### src/rtl/instr_encoder_if.sv
// Request/response bundle between an instruction source and the MIPS encoder.
// Request side: in_valid/in_ready handshake with the mnemonic select and raw fields.
// Response side: out_valid/out_ready handshake carrying the encoded word and its address.
interface instr_encoder_if #(
    parameter int ADDR_WIDTH = 6
);
    logic                  in_valid;
    logic                  in_ready;
    logic [3:0]            in_sel;
    logic [4:0]            in_rs;
    logic [4:0]            in_rt;
    logic [4:0]            in_rd;
    logic [4:0]            in_shamt;
    logic [5:0]            in_funct;
    logic [15:0]           in_imm;
    logic [25:0]           in_target;

    logic                  out_valid;
    logic                  out_ready;
    logic [31:0]           out_instr;
    logic [ADDR_WIDTH-1:0] out_addr;

    // Encoder side
    modport slave (
        input  in_valid, in_sel, in_rs, in_rt, in_rd, in_shamt,
               in_funct, in_imm, in_target, out_ready,
        output in_ready, out_valid, out_instr, out_addr
    );

    // Source / memory-writer side
    modport master (
        output in_valid, in_sel, in_rs, in_rt, in_rd, in_shamt,
               in_funct, in_imm, in_target, out_ready,
        input  in_ready, out_valid, out_instr, out_addr
    );
endinterface

### src/rtl/instr_encoder.sv
// Encodes mnemonic select plus fields into a 32-bit MIPS word with a running word address.
// Latency: one cycle from accept to out_valid; one-entry output register, no bubble.
// Backpressure: in_ready = !out_valid || out_ready; word/address held while stalled.
//
// Ports: clk, reset (sync, active-high); bus (slave modport: request and response
// channels); err_invalid (sticky, an invalid select was accepted); word_count
// (saturating count of transferred words).
module instr_encoder #(
    parameter int ADDR_WIDTH = 6,
    parameter int BASE_ADDR  = 0
) (
    input  logic                clk,
    input  logic                reset,
    instr_encoder_if.slave      bus,
    output logic                err_invalid,
    output logic [ADDR_WIDTH:0] word_count
);
    localparam logic [ADDR_WIDTH-1:0] BASE = ADDR_WIDTH'(BASE_ADDR);

    logic                  out_valid_q, out_valid_d;
    logic [31:0]           out_instr_q, out_instr_d;
    logic [ADDR_WIDTH-1:0] addr_q,      addr_d;
    logic                  err_q,       err_d;
    logic [ADDR_WIDTH:0]   count_q,     count_d;

    logic        enc_vld;
    logic [31:0] enc_word;
    logic        accept;
    logic        xfer;

    assign bus.in_ready  = ~out_valid_q | bus.out_ready;
    assign accept        = bus.in_valid & bus.in_ready;
    assign xfer          = out_valid_q & bus.out_ready;

    assign bus.out_valid = out_valid_q;
    assign bus.out_instr = out_instr_q;
    assign bus.out_addr  = addr_q;
    assign err_invalid   = err_q;
    assign word_count    = count_q;

    // Field packing per mnemonic; selects 10-15 flag enc_vld low.
    always_comb begin
        enc_vld  = 1'b1;
        enc_word = 32'h0;
        case (bus.in_sel)
            4'd0: enc_word = {6'h00, bus.in_rs, bus.in_rt, bus.in_rd, bus.in_shamt, bus.in_funct};
            4'd1: enc_word = {6'h08, bus.in_rs, bus.in_rt, bus.in_imm};
            4'd2: enc_word = {6'h0D, bus.in_rs, bus.in_rt, bus.in_imm};
            4'd3: enc_word = {6'h0F, 5'd0,      bus.in_rt, bus.in_imm}; // LUI has no source register
            4'd4: enc_word = {6'h0C, bus.in_rs, bus.in_rt, bus.in_imm};
            4'd5: enc_word = {6'h04, bus.in_rs, bus.in_rt, bus.in_imm};
            4'd6: enc_word = {6'h05, bus.in_rs, bus.in_rt, bus.in_imm};
            4'd7: enc_word = {6'h23, bus.in_rs, bus.in_rt, bus.in_imm};
            4'd8: enc_word = {6'h2B, bus.in_rs, bus.in_rt, bus.in_imm};
            4'd9: enc_word = {6'h02, bus.in_target};
            default: begin
                enc_vld  = 1'b0;
                enc_word = 32'h0;
            end
        endcase
    end

    always_comb begin
        out_valid_d = out_valid_q;
        out_instr_d = out_instr_q;
        addr_d      = addr_q;
        err_d       = err_q;
        count_d     = count_q;

        // A transfer retires the current word and advances the address.
        if (xfer) begin
            out_valid_d = 1'b0;
            addr_d      = addr_q + 1'b1;
            if (count_q != '1) begin
                count_d = count_q + 1'b1;
            end
        end

        // An accept can only happen with the register empty or draining this cycle,
        // so installing a new word here never overwrites an untransferred one.
        if (accept) begin
            if (enc_vld) begin
                out_valid_d = 1'b1;
                out_instr_d = enc_word;
            end else begin
                err_d = 1'b1;
            end
        end
    end

    always_ff @(posedge clk) begin
        if (reset) begin
            out_valid_q <= 1'b0;
            out_instr_q <= 32'h0;
            addr_q      <= BASE;
            err_q       <= 1'b0;
            count_q     <= '0;
        end else begin
            out_valid_q <= out_valid_d;
            out_instr_q <= out_instr_d;
            addr_q      <= addr_d;
            err_q       <= err_d;
            count_q     <= count_d;
        end
    end
endmodule

### src/flat_wrapper.sv
// flat-port wrapper written by rule: the top's interface ports become plain ports
module instr_encoder_flat 
#(
    parameter int ADDR_WIDTH = 6,
    parameter int BASE_ADDR  = 0
)
  (clk, reset, err_invalid, word_count, bus_in_valid, bus_in_sel, bus_in_rs, bus_in_rt, bus_in_rd, bus_in_shamt, bus_in_funct, bus_in_imm, bus_in_target, bus_out_ready, bus_in_ready, bus_out_valid, bus_out_instr, bus_out_addr);
  instr_encoder_if #(.ADDR_WIDTH(ADDR_WIDTH)) bus_i ();
  input  logic clk;
  input  logic reset;
  output logic err_invalid;
  output logic [ADDR_WIDTH:0] word_count;
  input wire logic [$bits(bus_i.in_valid)-1:0] bus_in_valid;
  input wire logic [$bits(bus_i.in_sel)-1:0] bus_in_sel;
  input wire logic [$bits(bus_i.in_rs)-1:0] bus_in_rs;
  input wire logic [$bits(bus_i.in_rt)-1:0] bus_in_rt;
  input wire logic [$bits(bus_i.in_rd)-1:0] bus_in_rd;
  input wire logic [$bits(bus_i.in_shamt)-1:0] bus_in_shamt;
  input wire logic [$bits(bus_i.in_funct)-1:0] bus_in_funct;
  input wire logic [$bits(bus_i.in_imm)-1:0] bus_in_imm;
  input wire logic [$bits(bus_i.in_target)-1:0] bus_in_target;
  input wire logic [$bits(bus_i.out_ready)-1:0] bus_out_ready;
  output wire logic [$bits(bus_i.in_ready)-1:0] bus_in_ready;
  output wire logic [$bits(bus_i.out_valid)-1:0] bus_out_valid;
  output wire logic [$bits(bus_i.out_instr)-1:0] bus_out_instr;
  output wire logic [$bits(bus_i.out_addr)-1:0] bus_out_addr;
  assign bus_i.in_valid = bus_in_valid;
  assign bus_i.in_sel = bus_in_sel;
  assign bus_i.in_rs = bus_in_rs;
  assign bus_i.in_rt = bus_in_rt;
  assign bus_i.in_rd = bus_in_rd;
  assign bus_i.in_shamt = bus_in_shamt;
  assign bus_i.in_funct = bus_in_funct;
  assign bus_i.in_imm = bus_in_imm;
  assign bus_i.in_target = bus_in_target;
  assign bus_i.out_ready = bus_out_ready;
  assign bus_in_ready = bus_i.in_ready;
  assign bus_out_valid = bus_i.out_valid;
  assign bus_out_instr = bus_i.out_instr;
  assign bus_out_addr = bus_i.out_addr;
  instr_encoder #(.ADDR_WIDTH(ADDR_WIDTH), .BASE_ADDR(BASE_ADDR)) u_core (.clk(clk), .reset(reset), .bus(bus_i), .err_invalid(err_invalid), .word_count(word_count));
endmodule
### config.mk
export PLATFORM = ihp-sg13g2
export DESIGN_NAME = instr_encoder_flat
export DESIGN_NICKNAME = d
export VERILOG_FILES = /design/src/rtl/instr_encoder_if.sv /design/src/rtl/instr_encoder.sv /design/src/flat_wrapper.sv
export SDC_FILE = /design/constraint.sdc
export NUM_CORES = 1
export LEC_CHECK = 0
export BUFFER_PORTS_ARGS = -buffer_cell sg13g2_buf_1
export CAP_MARGIN = 20
export CORE_ASPECT_RATIO = 1.1
export CORE_UTILIZATION = 47
export DETAILED_ROUTE_END_ITERATION = 12
export GPL_TIMING_DRIVEN = 0
export PLACE_DENSITY = 0.83
export SKIP_CTS_REPAIR_TIMING = 1
export SLEW_MARGIN = 20
export SYNTH_ARGS = -nofsm -noshare
export SYNTH_HDL_FRONTEND = slang
export SYNTH_SLANG_ARGS = --single-unit
### constraint.sdc
create_clock -name clk -period 2 [get_ports clk]
set_input_delay 0.2 -clock clk [delete_from_list [all_inputs] [get_ports clk]]
set_output_delay 0.2 -clock clk [all_outputs]
set_load 0.005 [all_outputs]
==> results of run 1 <==
-- worst max-delay path: stages --
cell and delay [ps]:
buf_8 60, buf_1 140, nor3_2 220, xnor2_1 360, buf_8 160, buf_1 190, nand2_1 100, a221oi_1 140
-- cells by family after synthesis --
family / after synthesis / synth area share (%)
and+or+nand+nor: 90 / 17.8
other: 2 / 0.328
AOI/OAI and AO/OA: 68 / 19.5
buffers and inverters: 50 / 8.41
DFF: 46 / 51.0
xor gates and xnor gates: 9 / 2.95
-- area by class of cell --
| cell class | instances | area [um2] |
|---|---|---|
| timing repair buffer | 136 | 987 |
| sequential | 46 | 2250 |
| multi-input combinational | 167 | 1780 |
| fill | 481 | 3180 |
| clock inverter | 2 | 10.9 |
| inverter | 28 | 152 |
| tie | 47 | 341 |
| buffer | 22 | 220 |
| clock buffer | 9 | 131 |
-- per-stage QoR --
stage | instances | worst slack, ps | hold slack, ps | util, %
after floorplan | 310 | 888 | 269 | -
after global placement | 428 | 610 | 274 | 61.9
after detailed placement | 446 | 262 | 275 | 63.3
after CTS | 457 | 499 | 137 | 64.9
after global routing | 457 | 363 | 120 | 64.9
final | 457 | 515 | 155 | 64.9
-- cell usage in the layout (no fill, tap or decap), types with 3 or more instances in the layout --
| master | count |
|---|---|
| nand2b_1 | 4 |
| nor2b_1 | 11 |
| inv_1 | 30 |
| nor2_1 | 15 |
| and2_1 | 5 |
| buf_4 | 9 |
| nand4_1 | 3 |
| a221oi_1 | 45 |
| nand2_1 | 24 |
| xnor2_1 | 5 |
| a21oi_1 | 16 |
| buf_8 | 3 |
| dfrbpq_1 | 46 |
| buf_2 | 6 |
| xor2_1 | 4 |
| nand3_1 | 9 |
| tiehi | 46 |
| buf_1 | 149 |
| nor3_1 | 10 |
| o21ai_1 | 6 |
-- layer usage --
metal	up-vias	routed length, um
Metal4	0	504
Metal1	1327	-
Metal3	74	4960
Metal2	1187	5980
Metal5	-	0
-- registers in the layout, summed over array words and instances, names as in the netlist --
| register | flops |
|---|---|
| u_core.bus.out_addr | 6 |
| u_core.bus.out_valid | 1 |
| u_core.bus.out_instr | 31 |
| u_core.err_invalid | 1 |
| u_core.word_count | 7 |
-- final timing paths --
| path | slack, ps | cells after the start | endpoint |
|---|---|---|---|
| max reg2reg | 540 | 8 | u_core.bus.out_instr[11] |
| min reg2reg | 290 | 2 | u_core.err_invalid |
| min | 160 | 3 | u_core.bus.out_instr[9] |
| max | 510 | 8 | u_core.bus.out_instr[10] |
-- where the power goes --
| part | total (uW) | internal [uW] | switching (uW) |
|---|---|---|---|
| combinational | 223 | 95.9 | 127 |
| sequential | 1320 | 1300 | 16.5 |
| clock | 364 | 168 | 195 |
==> results_dict.tcl, run 1 <==
set metrics [dict create \
    peakVddDrop_uv 3370 \
    hpwl_um 9500 \
    skew_ps 4.35 \
    power_density_nw_per_um2 325 \
    clk_latency_ps 230 \
    synth_area_um2 4420 \
    cts_root_buf "buf_4" \
    top_usage_layer "Metal2" \
    synth_ff_type "dfrbpq_1" \
    wl_um 11400 \
    use_metal2_pct 24.4 \
    drv_cap 0 \
    rsz0062_at_grt "no" \
    yosysUniqueCellTypes 30 \
    synth.most_common_cell "dfrbpq_1" \
    track_usage_pct 9.21 \
    routedWlPerCell_um 25.0 \
    synth.top_cell.area_share_pct 51.0 \
    num_antenna_cells 0 \
    synth_commonest_cells "dfrbpq_1, a221oi_1, inv_1, nand2_1, a21oi_1" \
    synth_area_per_cell_um2 16.7 \
    grt_max_degree 9 \
    maxSlewViolCount 0 \
    holdCritStartpoint "bus_in_imm[9]" \
    startpoint "bus_in_sel[0]" \
    cts_sinks 46 \
    grt_use_metal3_pct 13.8 \
    syn_inst 265 \
    drt_iter0_drc 208 \
    crit_path_end_kind "register" \
    clock_path_buffers 2 \
    synth-seq-cells 46 \
    min_period_over_period_pct 74.3 \
    cp.arrival_ps 1570 \
    final_area_um2 5880 \
    antenna_left 0 \
    die_y_um 137 \
    critPathKind "input port to register" \
    max_freq_ghz 0.673 \
    total_power_uw 1910 \
    core_area_um2 9060 \
    syn_to_final_growth_pct 32.9 \
    viasPerCell 5.66 \
    critPathLaunchType "input port" \
    status "finished, final reports clean" \
    well_tap_count 0 \
    worst_pin_slew_ps 348 \
    dpl_cell_area_um2 5740 \
    start_util_pct 48.8 \
    ys_seq_area_share_pct 51.0 \
    period_minus_slack_ps 1490 \
    layout.nets 533 \
    worst_ep_required_time_ps 2080 \
    num_vias 2588 \
    use_metal4_pct 0 \
    relSlewSlack_pct 86.1 \
    dieWidth_um 127 \
    fp-row-count 26 \
    synth_area_leaders "dfrbpq_1, a221oi_1, nand2_1" \
    drv_fanout 0 \
    clk_pin_slew_worst_paths_ps 40 \
    place.gp.congestion 0.581 \
    grt_pass1_wl_um 17300 \
    synth_largest_area_cell "dfrbpq_1" \
    die_area_um2 17400 \
    timing.rr.start "u_core.bus.out_valid" \
    ios 124 \
    tns_ps 0 \
    grt_pass1_vias 2663 \
    holdCritPathClass "input port to register" \
    numPortBuffers 118 \
    cts_tree "done" \
    synth_warnings 1 \
    gr-total-overflow 0 \
    first_pass_iters 4 \
    drive_gt1_share_pct 4.60 \
    critPathMaxFanout 8 \
    leakagePower_uw 0.221 \
    hold_viol_final 0 \
    cts_htree_levels 3 \
    antenna_found_initial 0 \
    drc 0 \
    cts_made_buffers 9 \
    setup_viol 0 \
]
(Power assumes the default switching activity.)
==> run 2, diff against run 1 <==
==> constraint.sdc (replaced) <==
create_clock -name clk -period 1.4 [get_ports clk]
set_input_delay 0.14 -clock clk [delete_from_list [all_inputs] [get_ports clk]]
set_output_delay 0.14 -clock clk [all_outputs]
set_load 0.005 [all_outputs]
==> run 2 against run 1 <==
Clock-buffer cell count unchanged. Flip-flop and latch count unchanged. Sequential power up 43%. Critical path type is now register to register. Highest routed layer is now Metal5.
==> results_dict.tcl, run 2 (same netlist as run 1, synthesis figures left out) <==
set metrics [dict create \
    routedWlPerCell_um 24.9 \
    num_vias 2605 \
    antenna_left 0 \
    multi_input_area_um2 1790 \
    drc 0 \
    top_usage_layer "Metal2" \
    r2r_end "u_core.bus.out_instr[11]" \
    worst_ep_required_time_ps 1500 \
    cts_root_buf "buf_4" \
    hold_viol_final 0 \
    hpwl_um 9500 \
    drv_cap 0 \
    grt_max_degree 9 \
    use_metal4_pct 0 \
    holdWs_ps 90.2 \
    largest_reg_flops 31 \
    critPathLaunchType "register" \
    core_area_um2 9060 \
    peakVddDrop_uv 5110 \
    skew_ps 3.80 \
    syn_to_final_growth_pct 34.3 \
    status "finished, final reports clean" \
    use_metal2_pct 24.4 \
    gr-total-overflow 0 \
    first_pass_iters 5 \
    num-fill-cells 482 \
    worst_pin_slew_ps 270 \
    viasPerCell 5.61 \
    power_density_nw_per_um2 461 \
    ios 124 \
    die_y_um 137 \
    antenna_found_initial 0 \
    die_area_um2 17400 \
    whs_path_depth 3 \
    clk_latency_ps 230 \
    worstHoldEndpoint "u_core.bus.out_instr[9]" \
    reg2regPathDepth 8 \
    maxSlewViolCount 0 \
    leakagePower_uw 0.217 \
    pre_cts_ws_ps -278 \
    setup_ws_ps 110 \
    clock_path_buffers 2 \
    critPathKind "register to register" \
    relSlewSlack_pct 89.2 \
    grt_use_metal3_pct 13.8 \
    start_util_pct 48.8 \
    seqCellArea_um2 2250 \
    cts_tree "done" \
    drt_iter0_drc 248 \
    well_tap_count 0 \
    total_power_uw 2730 \
    final_common_cell "buf_1" \
    period_minus_slack_ps 1290 \
    drv_fanout 0 \
    cts_sinks 46 \
    tns_ps 0 \
    numPortBuffers 118 \
    setup_viol 0 \
    fp-row-count 26 \
    dieWidth_um 127 \
    crit_path_end_kind "register" \
    timing.rr.start "u_core.bus.out_valid" \
    cp.arrival_ps 1390 \
    holdCritPathClass "input port to register" \
    holdCritStartpoint "bus_in_imm[9]" \
    rsz0062_at_grt "no" \
    wl_um 11600 \
    min_period_over_period_pct 92.1 \
    grt_pass1_wl_um 17300 \
    cts_made_buffers 9 \
    grt_pass1_vias 2663 \
    critPathMaxFanout 8 \
    max_freq_ghz 0.775 \
    r2r_setup_slack_ps 110 \
    track_usage_pct 9.21 \
    place.gp.congestion 0.581 \
    num_antenna_cells 0 \
    clk_pin_slew_worst_paths_ps 40 \
    drive_gt1_share_pct 5.17 \
    cts_htree_levels 3 \
    layout_common_cells "buf_1, dfrbpq_1, tiehi" \
    layout.nets 540 \
]
-- run 2: cell count changes in the layout (fill, tap and decap cells not counted), sizes merged --
cell	previous run	this run
buf	167	174
-- run 2: metrics by stage --
stage	cell area [um2]	std cells	util [%]
floorplan	4750	310	-
global placement	5600	428	61.9
detailed placement	5740	446	63.3
CTS	5880	457	64.9
global route	5940	464	65.5
finish	5940	464	65.5
-- run 2: worst max path at each step --
| stage | startpoint | to | slack (ps) | cells after the start |
|---|---|---|---|---|
| final | u_core.bus.out_valid | u_core.bus.out_instr[11] | 110 | 8 |
| after global routing | u_core.bus.out_valid | u_core.bus.out_instr[11] | 2 | 8 |
| after CTS | u_core.bus.out_valid | u_core.bus.out_instr[11] | -50 | 8 |
| after detailed placement | bus_in_sel[0] | u_core.bus.out_instr[10] | -280 | 8 |
| after global placement | bus_in_sel[1] | u_core.bus.out_instr[8] | 70 | 6 |
| after floorplan | bus_in_sel[0] | u_core.bus.out_instr[5] | 350 | 6 |
-- run 2: final cells by class --
cell class | count | area share [%]
inverter | 28 | 2.57
clock buffer | 9 | 2.20
tie | 47 | 5.75
sequential | 46 | 38.0
multi-input combinational | 167 | 30.1
buffer | 22 | 3.70
clock inverter | 2 | 0.183
timing repair buffer | 143 | 17.5
-- run 2: where the power goes --
group	switching [uW]	internal, uW	total (uW)
Clock	281	241	522
Sequential	23.7	1860	1890
Combinational	183	142	326
-- run 2: routing by layer --
metal,vias up,wire length (um)
Metal1,1340,-
Metal2,1180,6030
Metal3,80,4910
Metal4,5,580
Metal5,-,39
-- run 2: critical path, stage by stage (launching register included) --
cell and delay, ps:
dfrbpq_1 230, nand2b_2 120, nand3_1 70, buf_1 110
buf_2 100, buf_1 160, buf_2 140, buf_2 140
a221oi_1 100
==> run 3, diff against run 2 <==
--- a/config.mk
+++ b/config.mk
@@ -7,11 +7,13 @@
 export LEC_CHECK = 0
 export BUFFER_PORTS_ARGS = -buffer_cell sg13g2_buf_1
 export CAP_MARGIN = 20
+export CELL_PAD_IN_SITES_DETAIL_PLACEMENT = 0
+export CELL_PAD_IN_SITES_GLOBAL_PLACEMENT = 1
 export CORE_ASPECT_RATIO = 1.1
-export CORE_UTILIZATION = 47
+export CORE_UTILIZATION = 37
 export DETAILED_ROUTE_END_ITERATION = 12
 export GPL_TIMING_DRIVEN = 0
-export PLACE_DENSITY = 0.83
+export PLACE_DENSITY = 0.85
 export SKIP_CTS_REPAIR_TIMING = 1
 export SLEW_MARGIN = 20
 export SYNTH_ARGS = -nofsm -noshare
==> run 3 against run 2 <==
Combinational power is essentially flat. Via count fell by 4.3%. Global-route usage fell by 1.3 points. Maximum frequency up 2.0%. Hold slack got worse by 14 ps. Largest power group unchanged. Critical path type is now input port to register. Flip-flop and latch count unchanged. Sequential power hardly changed. Non-clock buffer count unchanged. Wire length up 3.4%. Sequential share of layout area is 0.12 points lower. Critical endpoint is now u_core.bus.out_instr[6].
==> results_dict.tcl, run 3 (same netlist as run 1, synthesis figures left out) <==
set metrics [dict create \
    crit_path_end_kind "register" \
    timing.rr.start "u_core.bus.out_valid" \
    num_antenna_cells 0 \
    track_usage_pct 7.95 \
    start_util_pct 38.9 \
    skew_ps 3.74 \
    intPower_uw 2250 \
    place.gp.congestion 0.535 \
    p_seq_share_pct 68.4 \
    layout_common_cells "buf_1, dfrbpq_1, tiehi" \
    r2r_setup_slack_ps 140 \
    grt_pass1_vias 2628 \
    drive_gt1_share_pct 5.82 \
    dieWidth_um 139 \
    critPathKind "input port to register" \
    grt_use_metal3_pct 11.9 \
    routedWlPerCell_um 25.8 \
    max_freq_ghz 0.791 \
    final_util_pct 52.4 \
    num_vias 2492 \
    use_metal2_pct 21.2 \
    wl_um 12000 \
    holdCritStartpoint "reset" \
    peakVddDrop_uv 5000 \
    whs_path_depth 2 \
    antenna_left 0 \
    drv_cap 0 \
    grt_max_degree 9 \
    grt_pass1_wl_um 18100 \
    cp.arrival_ps 1350 \
    placed_cells 446 \
    worst_ep_required_time_ps 1480 \
    period_minus_slack_ps 1260 \
    status "finished, final reports clean" \
    well_tap_count 0 \
    numPortBuffers 118 \
    clk_pin_slew_worst_paths_ps 40 \
    cts_tree "done" \
    drv_fanout 0 \
    worstHoldEndpoint "u_core.bus.out_instr[29]" \
    hpwl_um 9700 \
    holdCritPathClass "input port to register" \
    critical_path_depth 9 \
    antenna_found_initial 0 \
    cts_sinks 46 \
    final_common_cell "buf_1" \
    hold_viol_final 0 \
    leakagePower_uw 0.357 \
    top_usage_layer "Metal2" \
    cts_root_buf "buf_4" \
    largest_reg_flops 31 \
    power_density_nw_per_um2 463 \
    use_metal4_pct 0 \
    relSlewSlack_pct 89.3 \
    slowest_delay_ps 200 \
    comb_power_share_pct 11.9 \
    cp_num_buf_inv 5 \
    core_area_um2 11400 \
    die_area_um2 20800 \
    cts_made_buffers 9 \
    ios 124 \
    r2r_end "u_core.bus.out_instr[4]" \
    clock_path_buffers 2 \
    clk_latency_ps 240 \
    min_period_over_period_pct 90.3 \
    rsz0062_at_grt "no" \
    first_pass_iters 4 \
    tns_ps 0 \
    critPathMaxFanout 8 \
    syn_to_final_growth_pct 34.7 \
    netSwitchingFraction_pct 18.4 \
    clkPwrFrac_pct 19.6 \
    path_cells "buf_8, buf_1, nor3_2, xnor2_1, buf_2, buf_8, buf_1, nand2_1, a221oi_1" \
    die_y_um 150 \
    cts_htree_levels 3 \
    maxSlewViolCount 0 \
    crit_family "buffers and inverters" \
    total_power_uw 2760 \
    slowest_stage "nor3_2" \
    drt_iter0_drc 182 \
    instances_no_fill 464 \
    critPathLaunchType "input port" \
    netSwitchingPower_uw 508 \
    gr-total-overflow 0 \
    holdWs_ps 76.5 \
    drc 0 \
    worst_pin_slew_ps 268 \
    reg2regPathDepth 8 \
    startpoint "bus_in_sel[0]" \
    setup_viol 0 \
    viasPerCell 5.37 \
    layout.nets 540 \
    fp-row-count 29 \
]
[run 3: cell types whose count changed in the layout (fill, tap and decap cells not counted)]
| cell | before | now |
|---|---|---|
| buf_4 | 9 | 11 |
| nor2_1 | 15 | 14 |
| nor2_2 | 0 | 1 |
| buf_1 | 154 | 152 |
[run 3: area by class of cell]
class | instances | area [um2]
sequential | 46 | 2250
inverter | 28 | 152
buffer | 22 | 220
clock inverter | 2 | 10.9
clock buffer | 9 | 131
multi-input combinational | 167 | 1790
tie | 47 | 341
fill | 681 | 5410
timing repair buffer | 143 | 1060
[run 3: worst max path at each step]
| stage | end | slack (ps) |
|---|---|---|
| 3_3_place_gp | u_core.bus.out_instr[8] | 40 |
| 2_1_floorplan | u_core.bus.out_instr[5] | 350 |
| 6_report | u_core.bus.out_instr[6] | 140 |
| 5_1_grt | u_core.bus.out_instr[9] | 6 |
| 3_5_place_dp | u_core.bus.out_instr[4] | -240 |
| 4_1_cts | u_core.bus.out_instr[4] | -150 |
[run 3: through the flow]
step | setup WS (ps) | instance area (um2)
6_report | 135 | 5950
5_1_grt | 5.52 | 5950
4_1_cts | -151 | 5880
3_5_place_dp | -237 | 5740
3_3_place_gp | 45.0 | 5600
2_1_floorplan | 348 | 4750
[run 3: power by group through the flow]
stage / clock network (uW) / registers [uW] / logic, uW
6_report: 542 / 1890 / 329
2_1_floorplan: 0 / 1910 / 162
5_1_grt: 612 / 1890 / 372
3_3_place_gp: 0 / 1910 / 298
4_1_cts: 564 / 1890 / 322
3_5_place_dp: 0 / 1910 / 318
[run 3: per-layer routing]
metal	part of all wire, %	wire length (um)
Metal2	53	6390
Metal5	0	0
Metal3	45	5350
Metal4	1.8	210
[run 3: worst register-to-register path, delay by kind of cell (launching register included)]
kind	cells	stage delay, ps
AND/OR/NAND/NOR	2	190
AO/OA/AOI/OAI	1	100
flip-flops	1	230
buffers and inverters	5	610
